===== src/rtl/fetch_controller.sv =====
// Fetch-stage sequencer for the RV32I pipeline: single-outstanding imem handshake,
// one-entry decode-stall buffer, redirect/flush handling. Optional perf counters: FETCH_PERF_CNT_EN.
module fetch_controller #(
  parameter int XLEN        = 32,
  parameter int BOOT_CYCLES = 4
) (
  input  logic            clk,
  input  logic            rst,
  input  logic            PCSrcE,
  input  logic [XLEN-1:0] PCTargetE,
  input  logic            StallD,
  input  logic            imem_ready,
  input  logic            imem_rvalid,
  input  logic [XLEN-1:0] imem_rdata,
  output logic            imem_req,
  output logic            StallF,
  output logic            PCSrcF,
  output logic [XLEN-1:0] PCTargetF,
  output logic [XLEN-1:0] InstrF,
  output logic            InstrValidF,
  output logic            FlushD
`ifdef FETCH_PERF_CNT_EN
  ,
  output logic [31:0]     FetchCnt,
  output logic [31:0]     RedirCnt
`endif
);

  typedef enum logic [1:0] {S_BOOT, S_FETCH, S_WAIT, S_HOLD} state_t;

  localparam int CW = (BOOT_CYCLES > 1) ? $clog2(BOOT_CYCLES) : 1;
  localparam logic [CW-1:0] BOOT_LAST = CW'((BOOT_CYCLES > 0) ? (BOOT_CYCLES - 1) : 0);
  localparam logic [CW-1:0] CNT_ONE   = CW'(1);
  // With no boot delay the first post-reset cycle must already be FETCH.
  localparam state_t RESET_STATE = (BOOT_CYCLES == 0) ? S_FETCH : S_BOOT;

  state_t          r_state, w_state_nxt;
  logic [CW-1:0]   r_boot_cnt, w_boot_cnt_nxt;
  logic            r_pend, w_pend_nxt;
  logic [XLEN-1:0] r_pend_target, w_pend_target_nxt;
  logic [XLEN-1:0] r_buffer, w_buffer_nxt;

  always_ff @(posedge clk or posedge rst) begin
    if (rst) begin
      r_state       <= RESET_STATE;
      r_boot_cnt    <= '0;
      r_pend        <= 1'b0;
      r_pend_target <= '0;
      r_buffer      <= '0;
    end else begin
      r_state       <= w_state_nxt;
      r_boot_cnt    <= w_boot_cnt_nxt;
      r_pend        <= w_pend_nxt;
      r_pend_target <= w_pend_target_nxt;
      r_buffer      <= w_buffer_nxt;
    end
  end

  always_comb begin
    imem_req          = 1'b0;
    StallF            = 1'b1;
    PCSrcF            = 1'b0;
    PCTargetF         = '0;
    InstrF            = '0;
    InstrValidF       = 1'b0;
    FlushD            = 1'b0;
    w_state_nxt       = r_state;
    w_boot_cnt_nxt    = r_boot_cnt;
    w_pend_nxt        = r_pend;
    w_pend_target_nxt = r_pend_target;
    w_buffer_nxt      = r_buffer;

    case (r_state)
      S_BOOT: begin
        FlushD = 1'b1;
        if (r_boot_cnt == BOOT_LAST) begin
          w_state_nxt    = S_FETCH;
          w_boot_cnt_nxt = '0;
        end else begin
          w_boot_cnt_nxt = r_boot_cnt + CNT_ONE;
        end
      end
      S_FETCH: begin
        if (PCSrcE) begin
          StallF    = 1'b0;
          PCSrcF    = 1'b1;
          PCTargetF = PCTargetE;
          FlushD    = 1'b1;
        end else begin
          imem_req = 1'b1;
          if (imem_ready) begin
            w_state_nxt = S_WAIT;
          end else begin
            w_state_nxt = S_FETCH;
          end
        end
      end
      S_WAIT: begin
        if (!imem_rvalid) begin
          // Remember the newest redirect; it is applied when the fetch returns.
          if (PCSrcE) begin
            w_pend_nxt        = 1'b1;
            w_pend_target_nxt = PCTargetE;
          end else begin
            w_pend_nxt = r_pend;
          end
        end else if (PCSrcE || r_pend) begin
          StallF      = 1'b0;
          PCSrcF      = 1'b1;
          PCTargetF   = PCSrcE ? PCTargetE : r_pend_target;
          FlushD      = 1'b1;
          w_pend_nxt  = 1'b0;
          w_state_nxt = S_FETCH;
        end else if (!StallD) begin
          InstrValidF = 1'b1;
          InstrF      = imem_rdata;
          StallF      = 1'b0;
          w_state_nxt = S_FETCH;
        end else begin
          w_buffer_nxt = imem_rdata;
          w_state_nxt  = S_HOLD;
        end
      end
      S_HOLD: begin
        if (PCSrcE) begin
          StallF      = 1'b0;
          PCSrcF      = 1'b1;
          PCTargetF   = PCTargetE;
          FlushD      = 1'b1;
          w_state_nxt = S_FETCH;
        end else begin
          InstrValidF = 1'b1;
          InstrF      = r_buffer;
          if (!StallD) begin
            StallF      = 1'b0;
            w_state_nxt = S_FETCH;
          end else begin
            w_state_nxt = S_HOLD;
          end
        end
      end
      default: begin
        FlushD      = 1'b1;
        w_state_nxt = RESET_STATE;
      end
    endcase

    // Reset forces the idle/flush output pattern even when the reset state is FETCH.
    if (rst) begin
      imem_req    = 1'b0;
      StallF      = 1'b1;
      PCSrcF      = 1'b0;
      PCTargetF   = '0;
      InstrF      = '0;
      InstrValidF = 1'b0;
      FlushD      = 1'b1;
    end else begin
      FlushD = FlushD;
    end
  end

`ifdef FETCH_PERF_CNT_EN
  logic [31:0] r_fetch_cnt;
  logic [31:0] r_redir_cnt;

  always_ff @(posedge clk or posedge rst) begin
    if (rst) begin
      r_fetch_cnt <= 32'd0;
      r_redir_cnt <= 32'd0;
    end else begin
      if (InstrValidF && !StallD) begin
        r_fetch_cnt <= r_fetch_cnt + 32'd1;
      end
      if (PCSrcF) begin
        r_redir_cnt <= r_redir_cnt + 32'd1;
      end
    end
  end

  assign FetchCnt = r_fetch_cnt;
  assign RedirCnt = r_redir_cnt;
`endif

endmodule


===== config.mk =====
export PLATFORM = asap7
export DESIGN_NAME = fetch_controller
export DESIGN_NICKNAME = d
export VERILOG_FILES = /design/src/rtl/fetch_controller.sv
export SDC_FILE = /design/constraint.sdc
export NUM_CORES = 1
export LEC_CHECK = 0
export ABC_CLOCK_PERIOD_IN_PS = 350
export CAP_MARGIN = 20
export CORE_AREA = 1.2 1.2 15 9.8
export CORNER = BC
export CTS_CLUSTER_DIAMETER = 20
export DETAILED_ROUTE_END_ITERATION = 12
export DIE_AREA = 0 0 16.2 11
export DONT_BUFFER_PORTS = 1
export GPL_TIMING_DRIVEN = 0
export PLACE_DENSITY = 0.67
export SLEW_MARGIN = 20
export SYNTH_ARGS = -nofsm -noshare
export SYNTH_HDL_FRONTEND = slang
export SYNTH_SLANG_ARGS = --single-unit

===== constraint.sdc =====
# times in ps, capacitances in fF
create_clock -name clk -period 350 [get_ports clk]
set_input_delay 17.5 -clock clk [delete_from_list [all_inputs] [get_ports clk]]
set_output_delay 17.5 -clock clk [all_outputs]
set_load 2 [all_outputs]

# ---- Yosys cells after proc, flatten, opt, wreduce, memory -nomap -nowiden
# Cells that the tools add are included.
dict set report op_classes {
  bitwise_logic 2
  n_mux 45
  n_reduce_logical 8
  eq_ne 8
  n_addsub 1
}
# cell n
set ops {}
lappend ops {{32-bit two-way mux} 10}
lappend ops {{32-bit case mux with 2 select lines} 2}
lappend ops {{1-bit two-way mux} 20}
lappend ops {{2-bit two-way mux} 8}
lappend ops {{2-bit case mux with 4 select lines} 1}
lappend ops {{2-bit equality test, second input constant} 3}
lappend ops {{2-bit != test, second input constant} 3}
lappend ops {{1-bit case mux with 3 select lines} 2}
lappend ops {{3-bit AND reduction} 2}
lappend ops {{1-bit case mux with 2 select lines} 2}
lappend ops {{4-bit AND reduction} 1}
lappend ops {{2-bit by 1-bit adder with 2-bit output, second input constant} 1}
lappend ops {{2-bit by 1-bit equality test with 1-bit output, second input constant} 1}
lappend ops {{2-bit logical NOT} 1}
lappend ops {{2-bit by 1-bit != test with 1-bit output, second input constant} 1}
lappend ops {{1-bit inverter} 2}
lappend ops {{2-bit AND reduction} 1}
lappend ops {{2-bit nonzero test} 1}
lappend ops {{2-bit OR reduction} 1}
lappend ops {{1-bit logical OR} 1}
dict set report totals {
  elab_cells 69
  regBits 69
  out_inout_bits 69
  inputBits 70
}

# ---- Longest topological paths before layout
# Gate-level depths: netlist (run 1).
dict set report logic_depth {
  ltp_word 5
  ltp_mapped 7
  mapped_depth_nobuf 4
}

# ---- Least setup slack after synthesis (run 1)
# No wires, ideal clock.
dict set report synth_path {
  path_type {input port to output port}
  from {in rst}
  to {out PCTargetF[10]}
  path_buffers 2
  path_slack_ps 32.2
  required_ps 332.5
  path_stages 5
  t_arrival_ps 300.3
  path_cell_list {BUFx4f INVx1 OA211x2 BUFx2 AO22x2}
}
dict set report synth_via {
  elab_chain_cells 1
}
# element line
set synth_rtl {}
lappend synth_rtl {{from (decl)} 8} ;# input logic rst,
lappend synth_rtl {{32-bit two-way mux} 149} ;# if (rst) begin
lappend synth_rtl {{to (decl)} 18} ;# output logic [XLEN-1:0] PCTargetF,
# No other way between the ends.

# ---- Worst setup path after layout (run 1)
dict set report layout_path {
  from {reg r_state[0]}
  to {out PCTargetF[27]}
}
dict set report layout_via {
  elab_chain_cells 4
  elab_cells_between_ends 6
  classes_between {eq/ne: 3; mux: 2; reduce/logical: 1}
}
# element line
set layout_rtl {}
lappend layout_rtl {{from (decl)} 37} ;# state_t r_state, w_state_nxt;
lappend layout_rtl {{from (signal assigned)} 51} ;# r_state <= w_state_nxt;
lappend layout_rtl {{2-bit equality test / 2-bit by 1-bit equality test with 1-bit output (equally long branches)} 73} ;# case (r_state)
lappend layout_rtl {{2-bit OR reduction (no line)} n/a}
lappend layout_rtl {{32-bit case mux with 2 select lines (*)} 73}
lappend layout_rtl {{32-bit two-way mux (*)} 149}
# Every way passes the cells marked *; elsewhere a longest branch is shown, timed or not.

==> results of run 1 <==
synth_stat cells, types with 2 or more instances:
cell type	count
BUFx3	8
AO32x1	16
AO22x1	18
BUFx2	18
DFFASRHQNx1	69
INVx1	71
AND2x2	2
NAND2x1	32
OR4x1	4
AOI21x1	2
OAI21x1	2
BUFx6f	4
AO21x1	34
AO22x2	30
NOR2x1	34
AND3x1	3
OA21x2	38
OR3x1	5
worst register-to-register path, delay by kind of cell, from the launching register on:
family | cells | stage delay, ps
buf+inv | 3 | 61
flops | 1 | 55
simple gates | 3 | 56
compound gates | 1 | 17
cell type report:
cell class	instances	area (um^2)
clock buffers	14	1.71
well taps	62	1.81
multi-input cells	228	24.1
repair buffers	202	15.2
tie cells	69	3.02
inverters	73	3.25
clock inverters	2	0.160
fillers	599	36.7
plain buffers	31	2.71
flip-flops and latches	69	26.2
metal layers:
metal / up-vias / wire length (um) / track usage (%)
M1: 1843 / - / -
M2: 2600 / 529 / 22.0
M3: 412 / 699 / 17.1
M4: 100 / 189 / 3.79
M5: 0 / 94 / 3.94
M6: 0 / 0 / 0
M7: - / 0 / 0
logic make-up after synthesis:
| kind of cell | share of synthesized area [%] |
|---|---|
| AO/OA/AOI/OAI | 28.9 |
| XOR/XNOR | 0.570 |
| buffers and inverters | 10.6 |
| flip-flops | 46.5 |
| other | 0.0777 |
| AND/OR/NAND/NOR | 13.4 |
worst min path at each step:
stage                  start  slack [ps]  cells after the start           endpoint
6_report       PCTargetE[16]           6                      4  r_pend_target[16]
5_1_grt         PCTargetE[5]           4                      4   r_pend_target[5]
4_1_cts        imem_rdata[7]         -28                      1        r_buffer[7]
3_5_place_dp    PCTargetE[1]          21                      1   r_pend_target[1]
3_3_place_gp   PCTargetE[11]          21                      1  r_pend_target[11]
2_1_floorplan  PCTargetE[27]          20                      1  r_pend_target[27]
power by group through the flow:
stage / Combinational [W] / Sequential (W) / Clock, W
final: 0.000692 / 0.000589 / 0.000229
after global routing: 0.000724 / 0.000596 / 0.000240
after CTS: 0.000646 / 0.000588 / 0.000233
after detailed placement: 0.000511 / 0.000595 / 0
after global placement: 0.000500 / 0.000595 / 0
after floorplan: 0.000465 / 0.000587 / 0
flip-flops by register name, indices dropped and copies added, names as in the netlist:
| signal | flops |
|---|---|
| r_boot_cnt | 2 |
| r_buffer | 32 |
| r_pend | 1 |
| r_pend_target | 32 |
| r_state | 2 |
metrics by stage:
stage	area, um^2	utilization [%]
2_1_floorplan	59.2	-
3_3_place_gp	61.0	53.2
3_5_place_dp	61.7	53.7
4_1_cts	71.7	62.5
5_1_grt	78.1	68.1
6_report	78.1	68.1
timing repair:
item,in CTS,in global routing
gates resized for setup,0,0
endpoints found under the hold margin,85,85
hold buffers,112,88
setup buffers,0,0
==> flow_summary.yaml, run 1 <==
grt:
  grt_start_max_net_pins: 28
  groute.usage.overall_pct: 9.45
  grt_pass1_wl_mm: 2.16
  grt-ovfl-total: 0
  grt_pass1_vias: 4356
cells_and_area:
  final-instance-count-excl-fill: 750
  fin_nets: 753
  layout_commonest_cell: "BUFx2"
  final_cell_mix: "BUFx2 (220), INVx1 (70), DFFASRHQNx1 (69), TIEHIx1 (69), OA21x2 (38)"
  syn_to_final_growth_pct: 38.9
  final_layout_size_suffix_gt1_share_pct: 47.7
  diodes: 0
place:
  pre_cts_ws_ps: 148
  dp_hpwl_mm: 1.01
  post-place-cells: 534
  io_buffers: 0
  gp_congestion: 0.567
route:
  antenna_left: 0
  drc: 0
  viasPerCell: 6.61
  dr.pass1.iters: 3
  post_drt_wl_per_cell_um: 2.02
  route.final.wire_length_mm: 1.51
  first_iter_violations: 114
  vias: 4955
critical_path:
  cpPeakStageDelay_ps: 52
  crit_type: "register to output pin"
  crit_buf_inv: 3
  critPathCaptureType: "output pin"
  cp_top_family: "buffers and inverters"
  r2r_start: "r_pend"
  required_ps: 333
  cp_slowest_cell: "DFFASRHQNx1"
  critPathCapture: "PCTargetF[27]"
  path_cells: "BUFx2 > INVx1 > OA211x2 > BUFx2 > AO22x2"
  setup.worst_path.start: "r_state[0]"
  crit_fanout: 10
  worst_path_most_repeated_cell: "BUFx2"
  worst_r2r_path_depth: 7
  r2r-end: "r_buffer[25]"
  start_kind: "register"
  crit_cells: 5
  ff2ff_setup_slack_ps: 150
  arrival_ps: 232
run:
  drv_cap: 0
worst_hold_path:
  min_path_type: "input port to register"
yosys:
  synthArstFlopShare_pct: 100
  synth_top_cell_by_area: "DFFASRHQNx1"
  ys_ff_latch: 69
  yosys-top-cells-area: "DFFASRHQNx1 (46%), AO22x2 (7.8%), OA21x2 (6.9%)"
  ys.flop_type: "DFFASRHQNx1"
  synth_top_cell_area_share_pct: 46.5
  netlist_area_um2: 56.3
  avgSynthCellArea_um2: 0.140
  yosysWarnings: 1
  syn_inst: 402
  synth_cell_types: 30
  ys_seq_area_share_pct: 46.5
cts:
  cts.sinks: 69
  clkLatencyLatePin_ps: 46
  clk_pin_slew_ps: 17
  numCtsBuffers: 9
  htreeDepth: 3
  clockBufferDepth: 2
  cts_tree: "done"
  root_buffer: "BUFx4"
timing:
  setup_viol: 0
  fin_crit_ps: 249
  hold_ws_ps: 6.03
  clock.fmax_mhz: 4010
  maxSlewViolCount: 0
  hold_viol: 0
  fin_crit_sh_pct: 71.2
  slew_headroom_pct: 78.4
  setup_ws_ps: 101
  fin_setup_tns_ps: 0
  grt_setup_unrepaired: "no"
  fin_skew_ps: 2.38
  tightest_slew_ps: 69.2
floorplan:
  rows: 31
  die-area_um2: 178
  die-height_um: 11
  die_w_um: 16.2
  ioPinCount: 139
  core_area_um2: 115
  floorplan.initialDensity_pct: 49.0
power:
  swShare_pct: 33.1
  power_switching_w: 0.000500
  power.total_w: 0.00151
  p_comb_share_pct: 45.8
  intPower_w: 0.00101
  clkPwrFrac_pct: 15.2
  max-vdd-ir-drop_uv: 4520
  p_seq_share_pct: 39.0
  power_per_cell_area_nw_per_um2: 19300
  cellLeakagePower_nw: 41.6
run_status:
  status: "complete, no violations"
(Power assumes the default switching activity.)
==> run 2, diff against run 1 <==
==> config.mk (replaced) <==
export PLATFORM = asap7
export DESIGN_NAME = fetch_controller
export DESIGN_NICKNAME = d
export VERILOG_FILES = /design/src/rtl/fetch_controller.sv
export SDC_FILE = /design/constraint.sdc
export NUM_CORES = 1
export LEC_CHECK = 0
export ABC_AREA = 1
export ABC_CLOCK_PERIOD_IN_PS = 220
export CAP_MARGIN = 20
export CORE_AREA = 1.2 1.2 17.4 11.2
export CORNER = BC
export CTS_CLUSTER_DIAMETER = 20
export DETAILED_ROUTE_END_ITERATION = 12
export DIE_AREA = 0 0 18.6 12.4
export DONT_BUFFER_PORTS = 1
export GPL_TIMING_DRIVEN = 0
export PLACE_DENSITY = 0.69
export SLEW_MARGIN = 20
export SYNTH_ARGS = -nofsm -noshare
export SYNTH_HDL_FRONTEND = slang
export SYNTH_SLANG_ARGS = --single-unit
==> constraint.sdc (replaced) <==
# times in ps, capacitances in fF
create_clock -name clk -period 220 [get_ports clk]
set_input_delay 11 -clock clk [delete_from_list [all_inputs] [get_ports clk]]
set_output_delay 11 -clock clk [all_outputs]
set_load 2 [all_outputs]
==> run 2 against run 1 <==
Against the previous run:
- largest cell class is now multi-input combinational cells
- routed wire length rose by 42%
- sequential share of layout area fell by 7.9 points
- die area rose by 29%
- area after synthesis rose by 37%
- sequential cell count did not move
- sequential power rose by 66%
- the run now ends with negative hold slack unresolved
- clock power rose by 60%
- clock skew rose by 0.28 ps
- synthesized cell count rose by 39%
- critical endpoint is now FlushD
- critical path depth rose by 1
- global-route usage rose by 1.2 points
==> flow_summary.yaml, run 2 <==
yosys:
  syn_inst: 559
  ys.flop_type: "DFFASRHQNx1"
  synth.most_common_cell: "NAND2x1"
  avgSynthCellArea_um2: 0.138
  ys_seq_area_share_pct: 34.0
  synth_top_cell_area_share_pct: 34.0
  synthTopCellsByCount: "NAND2x1 (72), DFFASRHQNx1 (69), NOR2x1 (68)"
  synthArstFlopShare_pct: 100
  netlist_area_um2: 76.9
  ys_ff_latch: 69
  synth_top_cell_by_area: "DFFASRHQNx1"
  synth_cell_types: 23
  yosysWarnings: 1
  yosys-top-cells-area: "DFFASRHQNx1 (34%), NAND3x1 (14%), AOI21x1 (10%)"
cells_and_area:
  layout_commonest_cell: "BUFx2"
  reg_top3: "r_buffer (32), r_pend_target (32)"
  final_cell_mix: "BUFx2 (238), NOR2x1 (70), NAND2x1 (70)"
  fin_util_pct: 65.1
  syn_to_final_growth_pct: 32.9
  final_layout_size_suffix_gt1_share_pct: 36.4
  diodes: 0
  fin_nets: 936
  final-instance-count-excl-fill: 943
worst_hold_path:
  min_from: "imem_rdata[13]"
  hold_depth: 5
  min_path_type: "input port to register"
  holdPathEnd: "r_buffer[13]"
critical_path:
  crit_fanout: 4
  crit_type: "register to output pin"
  r2r-end: "r_buffer[29]"
  ff2ff_setup_slack_ps: 8
  cpPeakStageDelay_ps: 52
  arrival_ps: 206
  r2r_start: "r_state[0]"
  worst_r2r_path_depth: 10
  path_cells: "INVx3 > NOR2x2 > NAND2x2 > NOR2x1 > BUFx3 > OR3x1"
  cp_slowest_cell: "DFFASRHQNx1"
  crit_buf_inv: 2
  cp_top_family: "simple AND/OR/NAND/NOR gates"
  critPathCaptureType: "output pin"
  start_kind: "register"
  required_ps: 209
timing:
  tightest_slew_ps: 74.0
  slew_headroom_pct: 76.9
  hold_ws_ps: -0.355
  maxSlewViolCount: 0
  fin_crit_ps: 217
  hold_viol: 1
  grt_setup_unrepaired: "yes"
  fin_crit_sh_pct: 98.6
  clock.fmax_mhz: 4610
  fin_skew_ps: 2.66
  setup_viol: 0
  fin_setup_tns_ps: 0
power:
  cellLeakagePower_nw: 58.5
  max-vdd-ir-drop_uv: 9090
  power_per_cell_area_nw_per_um2: 25800
place:
  gp_congestion: 0.566
  io_buffers: 0
  post-place-cells: 699
  dp_hpwl_mm: 1.39
floorplan:
  ioPinCount: 139
  die_w_um: 18.6
  core_area_um2: 157
  die-height_um: 12.4
  die-area_um2: 231
  rows: 36
  floorplan.initialDensity_pct: 49.0
cts:
  numCtsBuffers: 9
  clkLatencyLatePin_ps: 47
  clk_pin_slew_ps: 18
  root_buffer: "BUFx4"
  cts.sinks: 69
  clockBufferDepth: 2
  htreeDepth: 3
  cts_tree: "done"
route:
  dr.pass1.iters: 4
  vias: 6812
  first_iter_violations: 160
  post_drt_wl_per_cell_um: 2.28
  route.final.wire_length_mm: 2.15
  drc: 0
  viasPerCell: 7.22
  antenna_left: 0
run:
  drv_cap: 0
grt:
  grt_pass1_wl_mm: 3.17
  grt-ovfl-total: 0
  grt_start_max_net_pins: 73
  groute.usage.overall_pct: 10.7
  grt_pass1_vias: 6231
run_status:
  status: "finished with violations"
  violations: "negative hold slack"
==> run 2: cell types whose count changed after synthesis, moves of 28 or more <==
cell,delta
INVx1,-62
NAND3x1,+64
NOR2x1,+34
NAND2x1,+40
OR4x1,+28
AO21x1,+32
AOI21x1,+64
OA21x2,-37
AO22x2,-30
OAI21x1,+32
==> run 2: cell type report <==
cell class              instances  area (um^2)
well taps                      72         2.10
multi-input cells             424         46.1
repair buffers                226         17.5
inverters                      11        0.569
tie cells                      69         3.02
clock buffers                  12         1.50
flip-flops and latches         69         26.2
fillers                       804         54.7
plain buffers                  56         4.97
clock inverters                 4        0.350
==> run 2: cell families after synthesis <==
family	after synthesis	synth area share [%]
and+or+nand+nor	252	35.9
AOI/OAI and AO/OA	168	23.0
DFF	69	34.0
buffers and inverters	67	6.60
xor gates and xnor gates	2	0.417
other	1	0.0569
==> run 2: timing repair <==
| item | 4_1_cts | 5_1_grt |
|---|---|---|
| pin swaps | 1 | 3 |
| endpoints found under the setup margin | 60 | 74 |
| hold buffers | 146 | 59 |
| setup buffers | 6 | 7 |
| cloned | 0 | 8 |
| hold endpoints to repair | 67 | 66 |
| resized for setup | 15 | 19 |
==> run 2: power breakdown <==
part / switching (W) / internal [W]
clock network: 0.000187 / 0.000180
logic: 0.000667 / 0.000624
registers: 0.000187 / 0.000793
==> run 2: worst max path at each step <==
stage	endpoint	slack (ps)	start	cells past startpoint
finish	FlushD	3	r_state[0]	6
global route	PCTargetF[24]	-4	r_state[0]	7
CTS	InstrF[24]	0.3	r_state[1]	7
detailed placement	r_pend_target[9]	28	r_state[0]	7
global placement	r_pend_target[17]	31	r_state[0]	7
floorplan	r_pend_target[10]	47	r_state[0]	7
==> run 2: metrics by stage <==
| step | area (um^2) | total power (W) | setup WS [ps] |
|---|---|---|---|
| 2_1_floorplan | 79.9 | 0.00187 | 47.1 |
| 3_3_place_gp | 82.0 | 0.00196 | 30.6 |
| 4_1_cts | 95.5 | 0.00254 | 0.350 |
| 6_report | 102 | 0.00264 | 2.98 |
| 3_5_place_dp | 82.0 | 0.00198 | 27.5 |
| 5_1_grt | 102 | 0.00272 | -3.58 |
==> run 2: layer usage <==
metal / routed length (um) / GRT usage (%)
M2: 786 / 24.2
M3: 996 / 21.2
M4: 263 / 4.14
M5: 108 / 2.70
M6: 0 / 0
M7: 0 / 0
==> run 2: worst min-delay path, stage by stage <==
cell and delay (ps):
BUFx2 11, NAND2x1 8, BUFx2 13, OAI21x1 5, BUFx2 12
==> run 3, diff against run 2 <==
--- a/config.mk
+++ b/config.mk
@@ -15,7 +15,7 @@
 export DIE_AREA = 0 0 18.6 12.4
 export DONT_BUFFER_PORTS = 1
 export GPL_TIMING_DRIVEN = 0
-export PLACE_DENSITY = 0.69
+export PLACE_DENSITY = 0.79
 export SLEW_MARGIN = 20
 export SYNTH_ARGS = -nofsm -noshare
 export SYNTH_HDL_FRONTEND = slang
==> run 3 against run 2 <==
Against the previous run:
- the run now ends clean
- register-to-register slack better by 5 ps
- clock-buffer cell count down 1
- worst hold slack better by 1.6 ps
- routed wire length down 0.84%
- highest routed layer unchanged
==> flow_summary.yaml, run 3 (synthesis gave the netlist of run 2 again) <==
cts:
  htreeDepth: 3
  clockBufferDepth: 2
  clkLatencyLatePin_ps: 47
  root_buffer: "BUFx4"
  cts_tree: "done"
  cts.sinks: 69
  clk_pin_slew_ps: 18
  numCtsBuffers: 9
cells_and_area:
  nFillCells: 785
  seq_area_um2: 26.2
  multi_input_area_um2: 45.7
  final_cell_mix: "BUFx2 (234), NAND2x1 (71), DFFASRHQNx1 (69), TIEHIx1 (69), NOR2x1 (68)"
  design_area_um2: 101
  final_layout_size_suffix_gt1_share_pct: 35.5
  reg_top3: "r_buffer (32), r_pend_target (32)"
  syn_to_final_growth_pct: 31.1
  diodes: 0
  final-instance-count-excl-fill: 931
  fin_nets: 924
  layout_commonest_cell: "BUFx2"
critical_path:
  path_cells: "BUFx6f > NAND2x2 > NOR2x2 > BUFx6f > NAND3x1 > AOI21x1"
  worst_path_most_repeated_cell: "BUFx6f"
  critPathCaptureType: "output pin"
  required_ps: 209
  cpPeakStageDelay_ps: 52
  cp_top_family: "flip-flops"
  crit_type: "register to output pin"
  cp_slowest_cell: "DFFASRHQNx1"
  arrival_ps: 208
  start_kind: "register"
  crit_buf_inv: 2
  crit_fanout: 10
route:
  post_drt_wl_per_cell_um: 2.29
  drc: 0
  viasPerCell: 7.23
  vias: 6733
  dr.pass1.iters: 3
  first_iter_violations: 110
  antenna_left: 0
  route.final.wire_length_mm: 2.14
grt:
  gr-usage-m4_pct: 3.97
  grt_start_max_net_pins: 73
  grt_pass1_vias: 6075
  grt-ovfl-total: 0
  grt.busiest_layer: "M2"
  groute.usage.overall_pct: 10.5
  m3_usage_pct: 21.3
  grt_pass1_wl_mm: 3.13
  use_m2_pct: 23.1
run_status:
  status: "complete, no violations"
power:
  max-vdd-ir-drop_uv: 8840
  cellLeakagePower_nw: 57.5
  power_per_cell_area_nw_per_um2: 25600
  power.total_w: 0.00259
timing:
  maxSlewViolCount: 0
  hold_ws_ps: 1.26
  slew_headroom_pct: 81.6
  fin_crit_ps: 219
  clock.fmax_mhz: 4560
  grt_setup_unrepaired: "yes"
  fin_skew_ps: 2.34
  tightest_slew_ps: 58.8
  fin_crit_sh_pct: 99.6
  setup_viol: 0
  hold_viol: 0
  setup_ws_ps: 0.921
place:
  post-place-cells: 699
  io_buffers: 0
  pre_cts_ws_ps: 29.3
  placed_area_um2: 82.0
  gp_congestion: 0.596
  dp_hpwl_mm: 1.41
floorplan:
  core_area_um2: 157
  ioPinCount: 139
  die_w_um: 18.6
  rows: 36
  floorplan.initialDensity_pct: 49.0
  die-height_um: 12.4
  die-area_um2: 231
worst_hold_path:
  min_path_type: "input port to register"
run:
  drv_cap: 0
==> run 3: changes by cell type in the layout (fill, tap and decap cells not counted), moves of 2 or more <==
cell,previous run,this run
BUFx2,238,234
BUFx3,25,21
BUFx4f,7,3
BUFx6f,10,13
BUFx8,2,0
NOR2x1,70,68
==> run 3: power breakdown <==
| part | switching [W] | internal [W] | total [W] |
|---|---|---|---|
| sequential | 0.000189 | 0.000793 | 0.000982 |
| clock | 0.000185 | 0.000147 | 0.000332 |
| combinational | 0.000658 | 0.000613 | 0.00127 |
==> run 3: layout make-up <==
class                           instances  share of cell area [%]
Sequential cell                        69                    25.9
Clock inverter                          5                   0.405
Tap cell                               72                    2.08
Multi-Input combinational cell        422                    45.3
Clock buffer                           11                    1.21
Inverter                               11                   0.549
Tie cell                               69                    2.99
Timing Repair Buffer                  216                    16.6
Buffer                                 56                    4.93
==> run 3: what timing repair did <==
action / CTS / global route
pin swaps: 1 / 2
hold buffers: 146 / 54
resized for setup: 16 / 14
cloned: 0 / 4
endpoints found under the hold margin: 67 / 50
setup buffers: 4 / 6
endpoints found under the setup margin: 60 / 54
==> run 3: worst register-to-register path: stages (launching register included) <==
cell and delay, ps:
DFFASRHQNx1 44, BUFx6f 18, NOR2x2 11, NAND2x2 9, BUFx3 16, NOR2x2 21, BUFx4f 28, NAND2x1 11
BUFx2 15, OAI21x1 5, BUFx2 15
==> run 3: final timing paths <==
check / cells after the start / startpoint / slack [ps] / end
max in group asynchronous: 7 / rst / 138 / r_buffer[20]
worst min register to register: 2 / r_buffer[5] / 49 / r_buffer[5]
worst max register to register: 10 / r_state[1] / 13 / r_buffer[27]
worst max-delay path: 6 / r_state[0] / 0.9 / InstrF[7]
min in group asynchronous: 5 / rst / 4 / r_boot_cnt[1]
worst min-delay path: 5 / imem_rdata[27] / 1 / r_buffer[27]
==> run 3: metal layers <==
metal | vias up | wire, um
M7 | - | 0
M6 | 0 | 0
M5 | 0 | 118
M4 | 117 | 297
M3 | 610 | 1010
M2 | 3569 | 708
M1 | 2437 | -
==> run 3: stage by stage <==
step,TNS [ps],utilization (%)
floorplan,0,-
global placement,0,52.2
finish,0,64.3
global route,-37.3,64.3
detailed placement,0,52.2
CTS,0,60.6
